$ cat src/rtl/button_debouncer_mc.sv
// rtl/button_debouncer_mc.sv - multi-channel button synchroniser, debouncer, edge and press-length detector
module button_debouncer_mc #(
  parameter int CLK_FREQ    = 100_000,
  parameter int DEBOUNCE_MS = 20,
  parameter int LONG_MS     = 300,
  parameter int N_CH        = 4,
  parameter bit ACTIVE_LOW  = 1'b0
) (
  input  logic            clk,
  input  logic            rst,
  input  logic [N_CH-1:0] btn_in,
  output logic [N_CH-1:0] btn_out,
  output logic [N_CH-1:0] rise_pulse,
  output logic [N_CH-1:0] fall_pulse,
  output logic [N_CH-1:0] long_pulse,
  output logic [N_CH-1:0] long_held,
  output logic [N_CH-1:0] short_pulse
);

  localparam int DB_CYCLES   = CLK_FREQ / 1000 * DEBOUNCE_MS;
  localparam int LONG_CYCLES = CLK_FREQ / 1000 * LONG_MS;
  localparam int DB_W        = $clog2(DB_CYCLES + 1);
  localparam int HOLD_W      = $clog2(LONG_CYCLES + 1);

  localparam logic [DB_W-1:0]   DB_LAST   = DB_W'(DB_CYCLES - 1);
  localparam logic [HOLD_W-1:0] LONG_LAST = HOLD_W'(LONG_CYCLES - 1);

  typedef enum logic [1:0] {
    IDLE  = 2'd0,
    COUNT = 2'd1,
    LONG  = 2'd2
  } hold_state_t;

  logic [N_CH-1:0] pin_level;

  assign pin_level = btn_in ^ {N_CH{ACTIVE_LOW}};

  for (genvar ch = 0; ch < N_CH; ch++) begin : g_ch
    logic              s1;
    logic              s2;
    logic              stable;
    logic              stable_nxt;
    logic [DB_W-1:0]   db_cnt;
    logic [DB_W-1:0]   db_cnt_nxt;
    logic [HOLD_W-1:0] hold_cnt;
    logic [HOLD_W-1:0] hold_cnt_nxt;
    hold_state_t       state;
    hold_state_t       state_nxt;
    logic              rise_ev;
    logic              fall_ev;
    logic              long_ev;
    logic              short_ev;
    logic              rise_q;
    logic              fall_q;
    logic              long_q;
    logic              short_q;

    // Any sample that agrees with the stable level restarts the window.
    always_comb begin
      stable_nxt = stable;
      db_cnt_nxt = db_cnt + DB_W'(1);
      if (s2 == stable) begin
        db_cnt_nxt = '0;
      end else if (db_cnt == DB_LAST) begin
        stable_nxt = s2;
        db_cnt_nxt = '0;
      end
    end

    assign rise_ev = stable_nxt & ~stable;
    assign fall_ev = ~stable_nxt & stable;

    // A release on the edge that would fire long_pulse is reported as short.
    always_comb begin
      state_nxt    = state;
      hold_cnt_nxt = hold_cnt;
      long_ev      = 1'b0;
      short_ev     = 1'b0;
      case (state)
        IDLE: begin
          hold_cnt_nxt = '0;
          if (rise_ev) begin
            state_nxt = COUNT;
          end
        end
        COUNT: begin
          if (fall_ev) begin
            short_ev     = 1'b1;
            state_nxt    = IDLE;
            hold_cnt_nxt = '0;
          end else if (hold_cnt == LONG_LAST) begin
            long_ev   = 1'b1;
            state_nxt = LONG;
          end else begin
            hold_cnt_nxt = hold_cnt + HOLD_W'(1);
          end
        end
        LONG: begin
          if (fall_ev) begin
            state_nxt    = IDLE;
            hold_cnt_nxt = '0;
          end
        end
        default: begin
          state_nxt    = IDLE;
          hold_cnt_nxt = '0;
        end
      endcase
    end

    always_ff @(posedge clk) begin
      if (rst) begin
        s1       <= 1'b0;
        s2       <= 1'b0;
        stable   <= 1'b0;
        db_cnt   <= '0;
        hold_cnt <= '0;
        state    <= IDLE;
        rise_q   <= 1'b0;
        fall_q   <= 1'b0;
        long_q   <= 1'b0;
        short_q  <= 1'b0;
      end else begin
        s1       <= pin_level[ch];
        s2       <= s1;
        stable   <= stable_nxt;
        db_cnt   <= db_cnt_nxt;
        hold_cnt <= hold_cnt_nxt;
        state    <= state_nxt;
        rise_q   <= rise_ev;
        fall_q   <= fall_ev;
        long_q   <= long_ev;
        short_q  <= short_ev;
      end
    end

    assign btn_out[ch]     = stable;
    assign rise_pulse[ch]  = rise_q;
    assign fall_pulse[ch]  = fall_q;
    assign long_pulse[ch]  = long_q;
    assign short_pulse[ch] = short_q;
    assign long_held[ch]   = (state == LONG);
  end

endmodule

$ cat config.mk
export PLATFORM = asap7
export DESIGN_NAME = button_debouncer_mc
export DESIGN_NICKNAME = d
export VERILOG_FILES = /design/src/rtl/button_debouncer_mc.sv
export SDC_FILE = /design/constraint.sdc
export NUM_CORES = 1
export LEC_CHECK = 0
export BUFFER_PORTS_ARGS = -buffer_cell BUFx4_ASAP7_75t_R
export CORE_MARGIN = 1.5
export CORE_UTILIZATION = 30
export CORNER = WC
export DETAILED_ROUTE_END_ITERATION = 10
export PLACE_DENSITY = 0.51
export SYNTH_ARGS = -nofsm -noshare
export SYNTH_HDL_FRONTEND = slang
export SYNTH_SLANG_ARGS = --single-unit
$ cat constraint.sdc
# times in ps, capacitances in fF
create_clock -name clk -period 510 [get_ports clk]
set_input_delay 102 -clock clk [delete_from_list [all_inputs] [get_ports clk]]
set_output_delay 102 -clock clk [all_outputs]
set_load 0.5 [all_outputs]
==> results.json, run 1 <==
{
  "drt-total-wl_mm": 1.62,
  "routedWlPerCell_um": 1.73,
  "synth_top_area_share_pct": 41.7,
  "ys_warn_count": 1,
  "hpwl_mm": 1.16,
  "synthMostInstantiatedCell": "DFFHQNx1",
  "hold_buffers": 0,
  "rows": 66,
  "synthTopCellsByCount": "140 x DFFHQNx1, 87 x INVx1, 64 x BUFx2, 61 x AND3x1, 55 x OR3x1",
  "cp.required_ps": 615,
  "fin_tns_setup_ps": 0,
  "synth_flop_cell": "DFFHQNx1",
  "design_area_um2": 110,
  "drv_slew": 0,
  "post_cts_resize_count": 0,
  "wirelength_m2_um": 751,
  "routed-wl-m4_um": 85,
  "leakage_nw": 1530,
  "finalSetupViolations": 0,
  "area_delta_synth_final_pct": 11.9,
  "grt_max_degree": 22,
  "finalPower_uw": 582,
  "synth_cells": 767,
  "max_slew_margin_pct": 57.2,
  "grtUsageTotal_pct": 4.57,
  "cts_sinks": 140,
  "die_width_um": 21.1,
  "clock.fmax_mhz": 2030,
  "fin_hold_ws_ps": 16.4,
  "antenna_cells": 0,
  "synth_fp_nets": 773,
  "ys_seq_area_share_pct": 41.7,
  "htreeDepth": 4,
  "cts.clk_slew.worst_paths_ps": 24,
  "nNetsFinal": 799,
  "async_reset_ff_share_pct": 0,
  "hold_viol": 0,
  "cp-start-kind": "flop",
  "cp.arrival_ps": 597,
  "clk_latency_ps": 127,
  "core_area_um2": 321,
  "pwr-share-comb_pct": 1.4,
  "vias": 6257,
  "irDropWorstVdd_uv": 2010,
  "switching_share_pct": 19.5,
  "final.period_utilization_pct": 96.5,
  "via_per_inst": 6.67,
  "synth.avg_cell_area_um2": 0.128,
  "synth_area_leaders": "DFFHQNx1 42%, OAI21x1 5.6%, AND3x1 5.5%",
  "p_sw_uw": 113,
  "drcViolationCount": 0,
  "initial_utilization_pct": 30.5,
  "end_kind": "flop",
  "worst-setup-path-type": "reg -> reg",
  "synth-seq-cells": 140,
  "seqPwrFrac_pct": 44.3,
  "boundaryPins": 30,
  "synth.distinct_cells": 29,
  "dieArea_um2": 444,
  "setup_ws_ps": 17.7,
  "run_status": "finished, final reports clean",
  "period_needed_ps": 492,
  "nFillCells": 1482,
  "hold_class": "in -> reg",
  "power_density_nw_per_um2": 5310,
  "wl_m3_um": 751,
  "first_pass_iters": 3,
  "die_y_um": 21.1,
  "clkPwrFrac_pct": 54.2,
  "place.gp.congestion": 0.536,
  "dpl_cell_area_um2": 103,
  "drive_above_1_share_pct": 31.5,
  "synth_top_cell_by_area": "DFFHQNx1",
  "skew_ps": 9.22,
  "cap_violations": 0,
  "overflow": 0,
  "pre_cts_ws_ps": 19.8,
  "grt_pass1_vias": 5826,
  "ant_nets": 0,
  "rsz0062_at_grt": "false",
  "synth_area_um2": 97.9,
  "io_buffers": 29,
  "crit_path_max_fanout": 7,
  "worst_slew_pin_slew_ps": 137,
  "cts_setup_buffers": 0,
  "clockRootBuffer": "BUFx4",
  "clock_path_buffers": 2,
  "grt_pass1_wl_mm": 2.66,
  "cts-buffers-inserted": 17,
  "intPower_uw": 467,
  "cts_tree": "done",
  "drt_iter0_drc": 122
}
per-stage QoR:
step	utilization [%]	cells
global placement	32.0	906
detailed placement	32.0	906
CTS	34.1	938
floorplan	-	767
finish	34.1	938
global route	34.1	938
cells in the final DEF, fill, tap and decap left out, types with 5 or more instances in the layout:
cell type and instances:
AND2x2 43, OA21x2 17, NAND2x1 31, BUFx10 18
AO21x1 31, NOR3x1 5, OA211x2 32, AO32x1 9
XNOR2x2 7, OR4x1 23, OAI21x1 47, XOR2x2 14
DFFHQNx1 140, BUFx24 5, NOR2x1 22, BUFx2 50
AOI21x1 10, OR3x1 55, AND4x1 9, AND5x1 8
BUFx4 30, INVx1 86, OR5x1 13, OR2x2 25
AND3x1 61
routing by layer:
metal  up-vias  part of all wire, %  GRT usage [%]
M6           0                    0              0
M5           0                  2.0           1.33
M2        3409                   46           10.8
M4          31                  5.2           1.65
M3         158                   46           8.61
M1        2659                    -              -
M7           -                    0              0
power by group through the flow:
stage	Sequential [mW]	Combinational (mW)	Clock, mW
after floorplan	0.267	0.00615	0
after global placement	0.267	0.00857	0
after detailed placement	0.267	0.00856	0
after CTS	0.258	0.00858	0.320
after global routing	0.258	0.00897	0.329
final	0.258	0.00839	0.315
final cells by class:
cell class	count	area (um2)	share of cell area [%]
Timing Repair Buffer	79	6.75	6.16
Clock buffer	26	6.11	5.58
Tap cell	132	3.85	3.51
Clock inverter	6	0.598	0.546
Inverter	87	3.82	3.49
Sequential cell	140	40.8	37.3
Multi-Input combinational cell	468	47.6	43.4
worst paths after layout:
path | start | endpoint | slack, ps | cells after the start
max | g_ch[2].db_cnt[3] | g_ch[2].hold_cnt[7] | 18 | 7
min | btn_in[3] | g_ch[3].s1 | 16 | 2
max reg2reg | g_ch[2].db_cnt[3] | g_ch[2].hold_cnt[7] | 18 | 7
min reg2reg | g_ch[1].s1 | g_ch[1].s2 | 66 | 1
critical path, cell delays in order (launching register included):
cell      delay, ps
DFFHQNx1         85
OR4x2            75
OR5x1            77
OR3x1            56
BUFx2            47
AO21x1           49
XOR2x2           53
AND2x2           29
kinds of logic after synthesis:
kind of cell | Yosys count | synth area share [%]
AND/OR/NAND/NOR | 297 | 28.1
XOR/XNOR | 21 | 3.44
AO/OA/AOI/OAI | 150 | 17.0
flip-flops | 140 | 41.7
buffers and inverters | 159 | 9.76
registers in the layout, summed over array words and instances, names as in the netlist:
name           count
g_ch.hold_cnt     60
g_ch.s1            4
g_ch.stable        4
g_ch.state         8
g_ch.fall_q        4
g_ch.long_q        4
g_ch.short_q       4
g_ch.s2            4
g_ch.db_cnt       44
g_ch.rise_q        4
Note: power is estimated with default switching activity, not from simulation.
==> run 2, diff against run 1 <==
--- a/config.mk
+++ b/config.mk
@@ -5,11 +5,13 @@
 export SDC_FILE = /design/constraint.sdc
 export NUM_CORES = 1
 export LEC_CHECK = 0
+export ABC_AREA = 1
 export BUFFER_PORTS_ARGS = -buffer_cell BUFx4_ASAP7_75t_R
 export CORE_MARGIN = 1.5
 export CORE_UTILIZATION = 30
 export CORNER = WC
 export DETAILED_ROUTE_END_ITERATION = 10
+export HOLD_SLACK_MARGIN = 3.0
 export PLACE_DENSITY = 0.51
 export SYNTH_ARGS = -nofsm -noshare
 export SYNTH_HDL_FRONTEND = slang
==> run 2 against run 1 <==
- fmax up 4.6%
- total power rose by 2.6%
- largest cell class unchanged
- critical path type unchanged
- die area grew 11%
- via count increased by 7.8%
- sequential power barely moved
- largest power group unchanged
==> results.json, run 2 <==
{
  "run_status": "finished, final reports clean",
  "leakage_nw": 1520,
  "finalPower_uw": 597,
  "design_area_um2": 123,
  "first_pass_iters": 4,
  "post_cts_resize_count": 0,
  "end_kind": "flop",
  "synthMostInstantiatedCell": "INVx1",
  "wl_m3_um": 815,
  "synth_top_area_share_pct": 37.0,
  "setup_ws_ps": 39.2,
  "rsz0062_at_grt": "false",
  "worst_slew_pin_slew_ps": 179,
  "fin_tns_setup_ps": 0,
  "clockRootBuffer": "BUFx4",
  "synth_area_um2": 110,
  "drt-total-wl_mm": 1.76,
  "fin_hold_ws_ps": 17.3,
  "worstSetupStartpoint": "g_ch[2].db_cnt[0]",
  "clock_path_buffers": 2,
  "nFillCells": 1714,
  "hold_viol": 0,
  "routed-wl-m4_um": 75,
  "worst-setup-path-type": "reg -> reg",
  "cts.clk_slew.worst_paths_ps": 24,
  "boundaryPins": 30,
  "clk_latency_ps": 129,
  "place.gp.congestion": 0.536,
  "cts-buffers-inserted": 17,
  "ys_seq_area_share_pct": 37.0,
  "antenna_cells": 0,
  "grt_pass1_vias": 6408,
  "cts_sinks": 140,
  "synth.avg_cell_area_um2": 0.120,
  "fin_util_pct": 34.1,
  "htreeDepth": 4,
  "r2r_cells": 9,
  "pre_cts_ws_ps": 39.7,
  "crit_path_max_fanout": 11,
  "cp.required_ps": 613,
  "drt_iter0_drc": 105,
  "wirelength_m2_um": 832,
  "synth_top_cell_by_area": "DFFHQNx1",
  "rrSetupSlack_ps": 39,
  "power_density_nw_per_um2": 4840,
  "synth_cells": 918,
  "grt_max_degree": 49,
  "dieArea_um2": 492,
  "grtUsageTotal_pct": 4.65,
  "drcViolationCount": 0,
  "clock.fmax_mhz": 2120,
  "largest_reg_flops": 60,
  "area_delta_synth_final_pct": 11.7,
  "r2r_end": "g_ch[2].hold_cnt[0]",
  "overflow": 0,
  "mostFrequentLayoutCells": "144 x INVx1, 140 x DFFHQNx1, 120 x NOR2x1",
  "holdCritStartpoint": "btn_in[1]",
  "initial_utilization_pct": 30.5,
  "cp-start-kind": "flop",
  "synth_area_leaders": "DFFHQNx1 37%, NOR2x1 9.5%, NAND2x1 9.4%",
  "core_area_um2": 361,
  "period_needed_ps": 471,
  "drive_above_1_share_pct": 19.3,
  "vias": 6744,
  "cp.arrival_ps": 574,
  "die_width_um": 22.2,
  "grt_pass1_wl_mm": 2.98,
  "synthTopCellsByCount": "145 x INVx1, 140 x DFFHQNx1, 120 x NOR2x1, 119 x NAND2x1, 80 x AOI21x1",
  "skew_ps": 10.3,
  "irDropWorstVdd_uv": 1870,
  "drv_slew": 0,
  "rows": 70,
  "synth_fp_nets": 924,
  "synth.distinct_cells": 30,
  "async_reset_ff_share_pct": 0,
  "mostFrequentLayoutCell": "INVx1",
  "top_register": "g_ch.hold_cnt",
  "routedWlPerCell_um": 1.59,
  "timing.rr.start": "g_ch[2].db_cnt[0]",
  "cap_violations": 0,
  "ys_warn_count": 1,
  "die_y_um": 22.2,
  "cts_setup_buffers": 0,
  "hpwl_mm": 1.31,
  "post-place-cells": 1074,
  "finalSetupViolations": 0,
  "ant_nets": 0,
  "stdcell_count": 1106,
  "synth-seq-cells": 140,
  "top_regs": "g_ch.hold_cnt: 60 flops, g_ch.db_cnt: 44 flops, g_ch.state: 8 flops",
  "dpl_cell_area_um2": 116,
  "nNetsFinal": 959,
  "crit_end": "g_ch[2].hold_cnt[0]",
  "max_slew_margin_pct": 44.1,
  "final.period_utilization_pct": 92.3,
  "io_buffers": 29,
  "hold_buffers": 0,
  "synth_flop_cell": "DFFHQNx1",
  "cts_tree": "done",
  "hold_class": "in -> reg",
  "via_per_inst": 6.10
}
run 2: changes by cell type after synthesis, moves of 14 or more:
cell	before	now
NAND2x1	32	119
NAND3x1	0	14
OR4x1	23	2
AOI21x1	10	80
OR2x2	25	1
INVx1	87	145
OR3x1	55	20
BUFx2	64	32
OA211x2	32	0
NOR2x1	22	120
run 2: kinds of logic (layout without fill, tap and decap cells):
logic type | count (synthesis) | after routing | share of synthesized area [%]
xor gates and xnor gates | 18 | 18 | 2.62
and+or+nand+nor | 412 | 412 | 35.2
DFF | 140 | 140 | 37.0
AOI/OAI and AO/OA | 165 | 165 | 16.7
buffers and inverters | 183 | 231 | 8.39
run 2: worst min path at each step:
stage                       endpoint  slack (ps)  cells after the start
after floorplan           g_ch[0].s2          72                      1
after global placement    g_ch[2].s2          72                      1
after detailed placement  g_ch[1].s2          72                      1
after CTS                 g_ch[1].s1          11                      2
after global routing      g_ch[2].s1           5                      2
final                     g_ch[1].s1          17                      2
run 2: cell type report:
cell class,count,area (um2),share of cell area (%)
timing repair buffer,51,4.65,3.77
clock buffer,26,6.37,5.17
multi-input combinational,595,60.2,48.9
inverter,148,6.56,5.32
tap,140,4.08,3.31
sequential,140,40.8,33.1
clock inverter,6,0.539,0.438
run 2: power by group:
| group | internal [mW] | switching, mW | total (mW) |
|---|---|---|---|
| registers | 0.257 | 0.000888 | 0.259 |
| logic | 0.00411 | 0.00809 | 0.0132 |
| clock network | 0.215 | 0.109 | 0.325 |
run 2: worst max-delay path, cell delays in order, from the launching register on:
cell	delay, ps
DFFHQNx1	100
NOR2x2	41
NAND3x2	35
INVx2	23
NAND2x2	37
OAI21x1	39
OAI21x1	43
BUFx3	71
OAI21x1	29
AOI21x1	24
run 2: per-layer routing:
layer  global-route usage, %  up-vias  share of wire (%)
M1                         -     2950                  -
M3                      8.59      136                 46
M5                      1.46        0                2.3
M2                      11.2     3618                 47
M7                         0        -                  0
M4                      1.52       40                4.3
M6                         0        0                  0
==> run 3, diff against run 2 <==
--- a/config.mk
+++ b/config.mk
@@ -5,13 +5,14 @@
 export SDC_FILE = /design/constraint.sdc
 export NUM_CORES = 1
 export LEC_CHECK = 0
-export ABC_AREA = 1
 export BUFFER_PORTS_ARGS = -buffer_cell BUFx4_ASAP7_75t_R
+export CAP_MARGIN = 25
 export CORE_MARGIN = 1.5
 export CORE_UTILIZATION = 30
 export CORNER = WC
 export DETAILED_ROUTE_END_ITERATION = 10
 export HOLD_SLACK_MARGIN = 3.0
+export MAX_ROUTING_LAYER = M5
 export PLACE_DENSITY = 0.51
 export SYNTH_ARGS = -nofsm -noshare
 export SYNTH_HDL_FRONTEND = slang
==> run 3 against run 2 <==
- worst hold slack worse by 0.16 ps
- combinational power decreased by 37%
- critical path type unchanged
- non-clock buffer count grew 25
- largest cell class unchanged
==> results.json, run 3 (synthesis gave the netlist of run 1 again) <==
{
  "run_status": "finished, final reports clean",
  "switching_share_pct": 21.0,
  "nNetsFinal": 796,
  "finalSetupViolations": 0,
  "crit_path_max_fanout": 19,
  "crit_slowest_cell": "OR5x1",
  "drv_slew": 0,
  "area_delta_synth_final_pct": 11.6,
  "boundaryPins": 30,
  "routed-wl-m4_um": 73,
  "first_pass_iters": 3,
  "grtUsageTotal_pct": 5.93,
  "cts_tree": "done",
  "rows": 66,
  "period_needed_ps": 493,
  "nFillCells": 1463,
  "grt_pass1_vias": 5805,
  "place.gp.congestion": 0.584,
  "overflow": 0,
  "hold_depth": 2,
  "clockRootBuffer": "BUFx4",
  "antenna_cells": 0,
  "io_buffers": 29,
  "cap_violations": 0,
  "vias": 6253,
  "clock.fmax_mhz": 2030,
  "r2r_end": "g_ch[1].hold_cnt[4]",
  "crit_chain": "OR4x1, OR5x1, OA21x2, AND2x2, OA211x2, AO21x1",
  "hold_buffers": 0,
  "wirelength_m2_um": 771,
  "hold_end": "g_ch[3].s1",
  "finalPower_uw": 563,
  "hold_viol": 0,
  "cts_sinks": 140,
  "critPathBufInv": 0,
  "mostFrequentLayoutCells": "140 x DFFHQNx1, 86 x INVx1, 61 x AND3x1",
  "die_y_um": 21.1,
  "cts_setup_buffers": 0,
  "core_area_um2": 321,
  "drt_iter0_drc": 232,
  "final.period_utilization_pct": 96.7,
  "power_density_nw_per_um2": 5150,
  "timing.rr.start": "g_ch[1].db_cnt[3]",
  "grt_pass1_wl_mm": 2.65,
  "die_width_um": 21.1,
  "pwr-share-comb_pct": 1.5,
  "hpwl_mm": 1.16,
  "drcViolationCount": 0,
  "holdCritStartpoint": "btn_in[3]",
  "drive_above_1_share_pct": 31.3,
  "grt_max_degree": 22,
  "fin_util_pct": 34.0,
  "irDropWorstVdd_uv": 2490,
  "cp.arrival_ps": 610,
  "worstSetupStartpoint": "g_ch[1].db_cnt[3]",
  "p_sw_uw": 118,
  "mostFrequentLayoutCell": "DFFHQNx1",
  "hold_class": "in -> reg",
  "via_per_inst": 6.69,
  "worst-setup-path-type": "reg -> reg",
  "cts.clk_slew.worst_paths_ps": 26,
  "cts-buffers-inserted": 17,
  "largest_reg_flops": 60,
  "htreeDepth": 4,
  "clock_path_buffers": 2,
  "rsz0062_at_grt": "false",
  "top_register": "g_ch.hold_cnt",
  "seqPwrFrac_pct": 45.8,
  "clkPwrFrac_pct": 52.7,
  "skew_ps": 9.29,
  "cp_top_family": "simple AND/OR/NAND/NOR gates",
  "wl_m3_um": 741,
  "drt-total-wl_mm": 1.61,
  "routedWlPerCell_um": 1.73,
  "post_cts_resize_count": 0,
  "cp.required_ps": 627,
  "r2r_cells": 6,
  "dieArea_um2": 444,
  "slowest_delay_ps": 90,
  "intPower_uw": 443,
  "rrSetupSlack_ps": 17,
  "leakage_nw": 1510,
  "worst_slew_pin_slew_ps": 136,
  "initial_utilization_pct": 30.5,
  "end_kind": "flop",
  "max_slew_margin_pct": 57.5,
  "clk_latency_ps": 127,
  "ant_nets": 0,
  "cp-start-kind": "flop",
  "top_regs": "g_ch.hold_cnt: 60 flops, g_ch.db_cnt: 44 flops, g_ch.state: 8 flops"
}
[run 3: worst register-to-register path, stage by stage, from the launching register on]
cell,delay [ps]
DFFHQNx1,86
OR4x1,86
OR5x1,91
OA21x2,46
AND2x2,69
OA211x2,72
AO21x1,34
[run 3: routing by layer]
layer	up-vias	global-route usage, %	share of wire, %
M1	2653	-	-
M2	3422	11.0	48
M3	149	8.43	46
M4	29	1.72	4.5
M5	0	1.20	1.7
M6	0	-	0
M7	-	-	0
[run 3: final cells by class]
| cell class | count | area, um2 | share of cell area (%) |
|---|---|---|---|
| Clock buffer | 23 | 5.29 | 4.84 |
| Clock inverter | 9 | 1.39 | 1.27 |
| Inverter | 87 | 3.82 | 3.50 |
| Multi-Input combinational cell | 468 | 47.6 | 43.5 |
| Sequential cell | 140 | 40.8 | 37.4 |
| Tap cell | 132 | 3.85 | 3.52 |
| Timing Repair Buffer | 76 | 6.53 | 5.98 |
[run 3: worst max-delay path by stage]
stage / cells past startpoint / end / slack, ps
detailed placement: 7 / g_ch[2].hold_cnt[7] / 21
CTS: 6 / g_ch[1].hold_cnt[4] / 18
finish: 6 / g_ch[1].hold_cnt[4] / 17
global placement: 7 / g_ch[2].hold_cnt[7] / 21
global route: 7 / g_ch[2].hold_cnt[7] / 0.3
floorplan: 9 / g_ch[2].hold_cnt[5] / -49
[run 3: power by group through the flow]
stage	clock (mW)	combinational, mW	sequential, mW
2_1_floorplan	0	0.00615	0.267
3_3_place_gp	0	0.00857	0.267
3_5_place_dp	0	0.00852	0.267
4_1_cts	0.302	0.00854	0.258
5_1_grt	0.310	0.00890	0.258
6_report	0.297	0.00837	0.258
[run 3: per-stage QoR]
| stage | TNS, ps | hold slack, ps | std cells | setup WS, ps | cell area [um2] |
|---|---|---|---|---|---|
| 3_3_place_gp | 0 | 72.0 | 903 | 21.0 | 103 |
| 5_1_grt | 0 | 8.42 | 935 | 0.266 | 109 |
| 2_1_floorplan | -312 | 71.7 | 767 | -49.4 | 98.0 |
| 4_1_cts | 0 | 12.8 | 935 | 17.6 | 109 |
| 3_5_place_dp | 0 | 72.2 | 903 | 20.7 | 103 |
| 6_report | 0 | 17.1 | 935 | 17.0 | 109 |
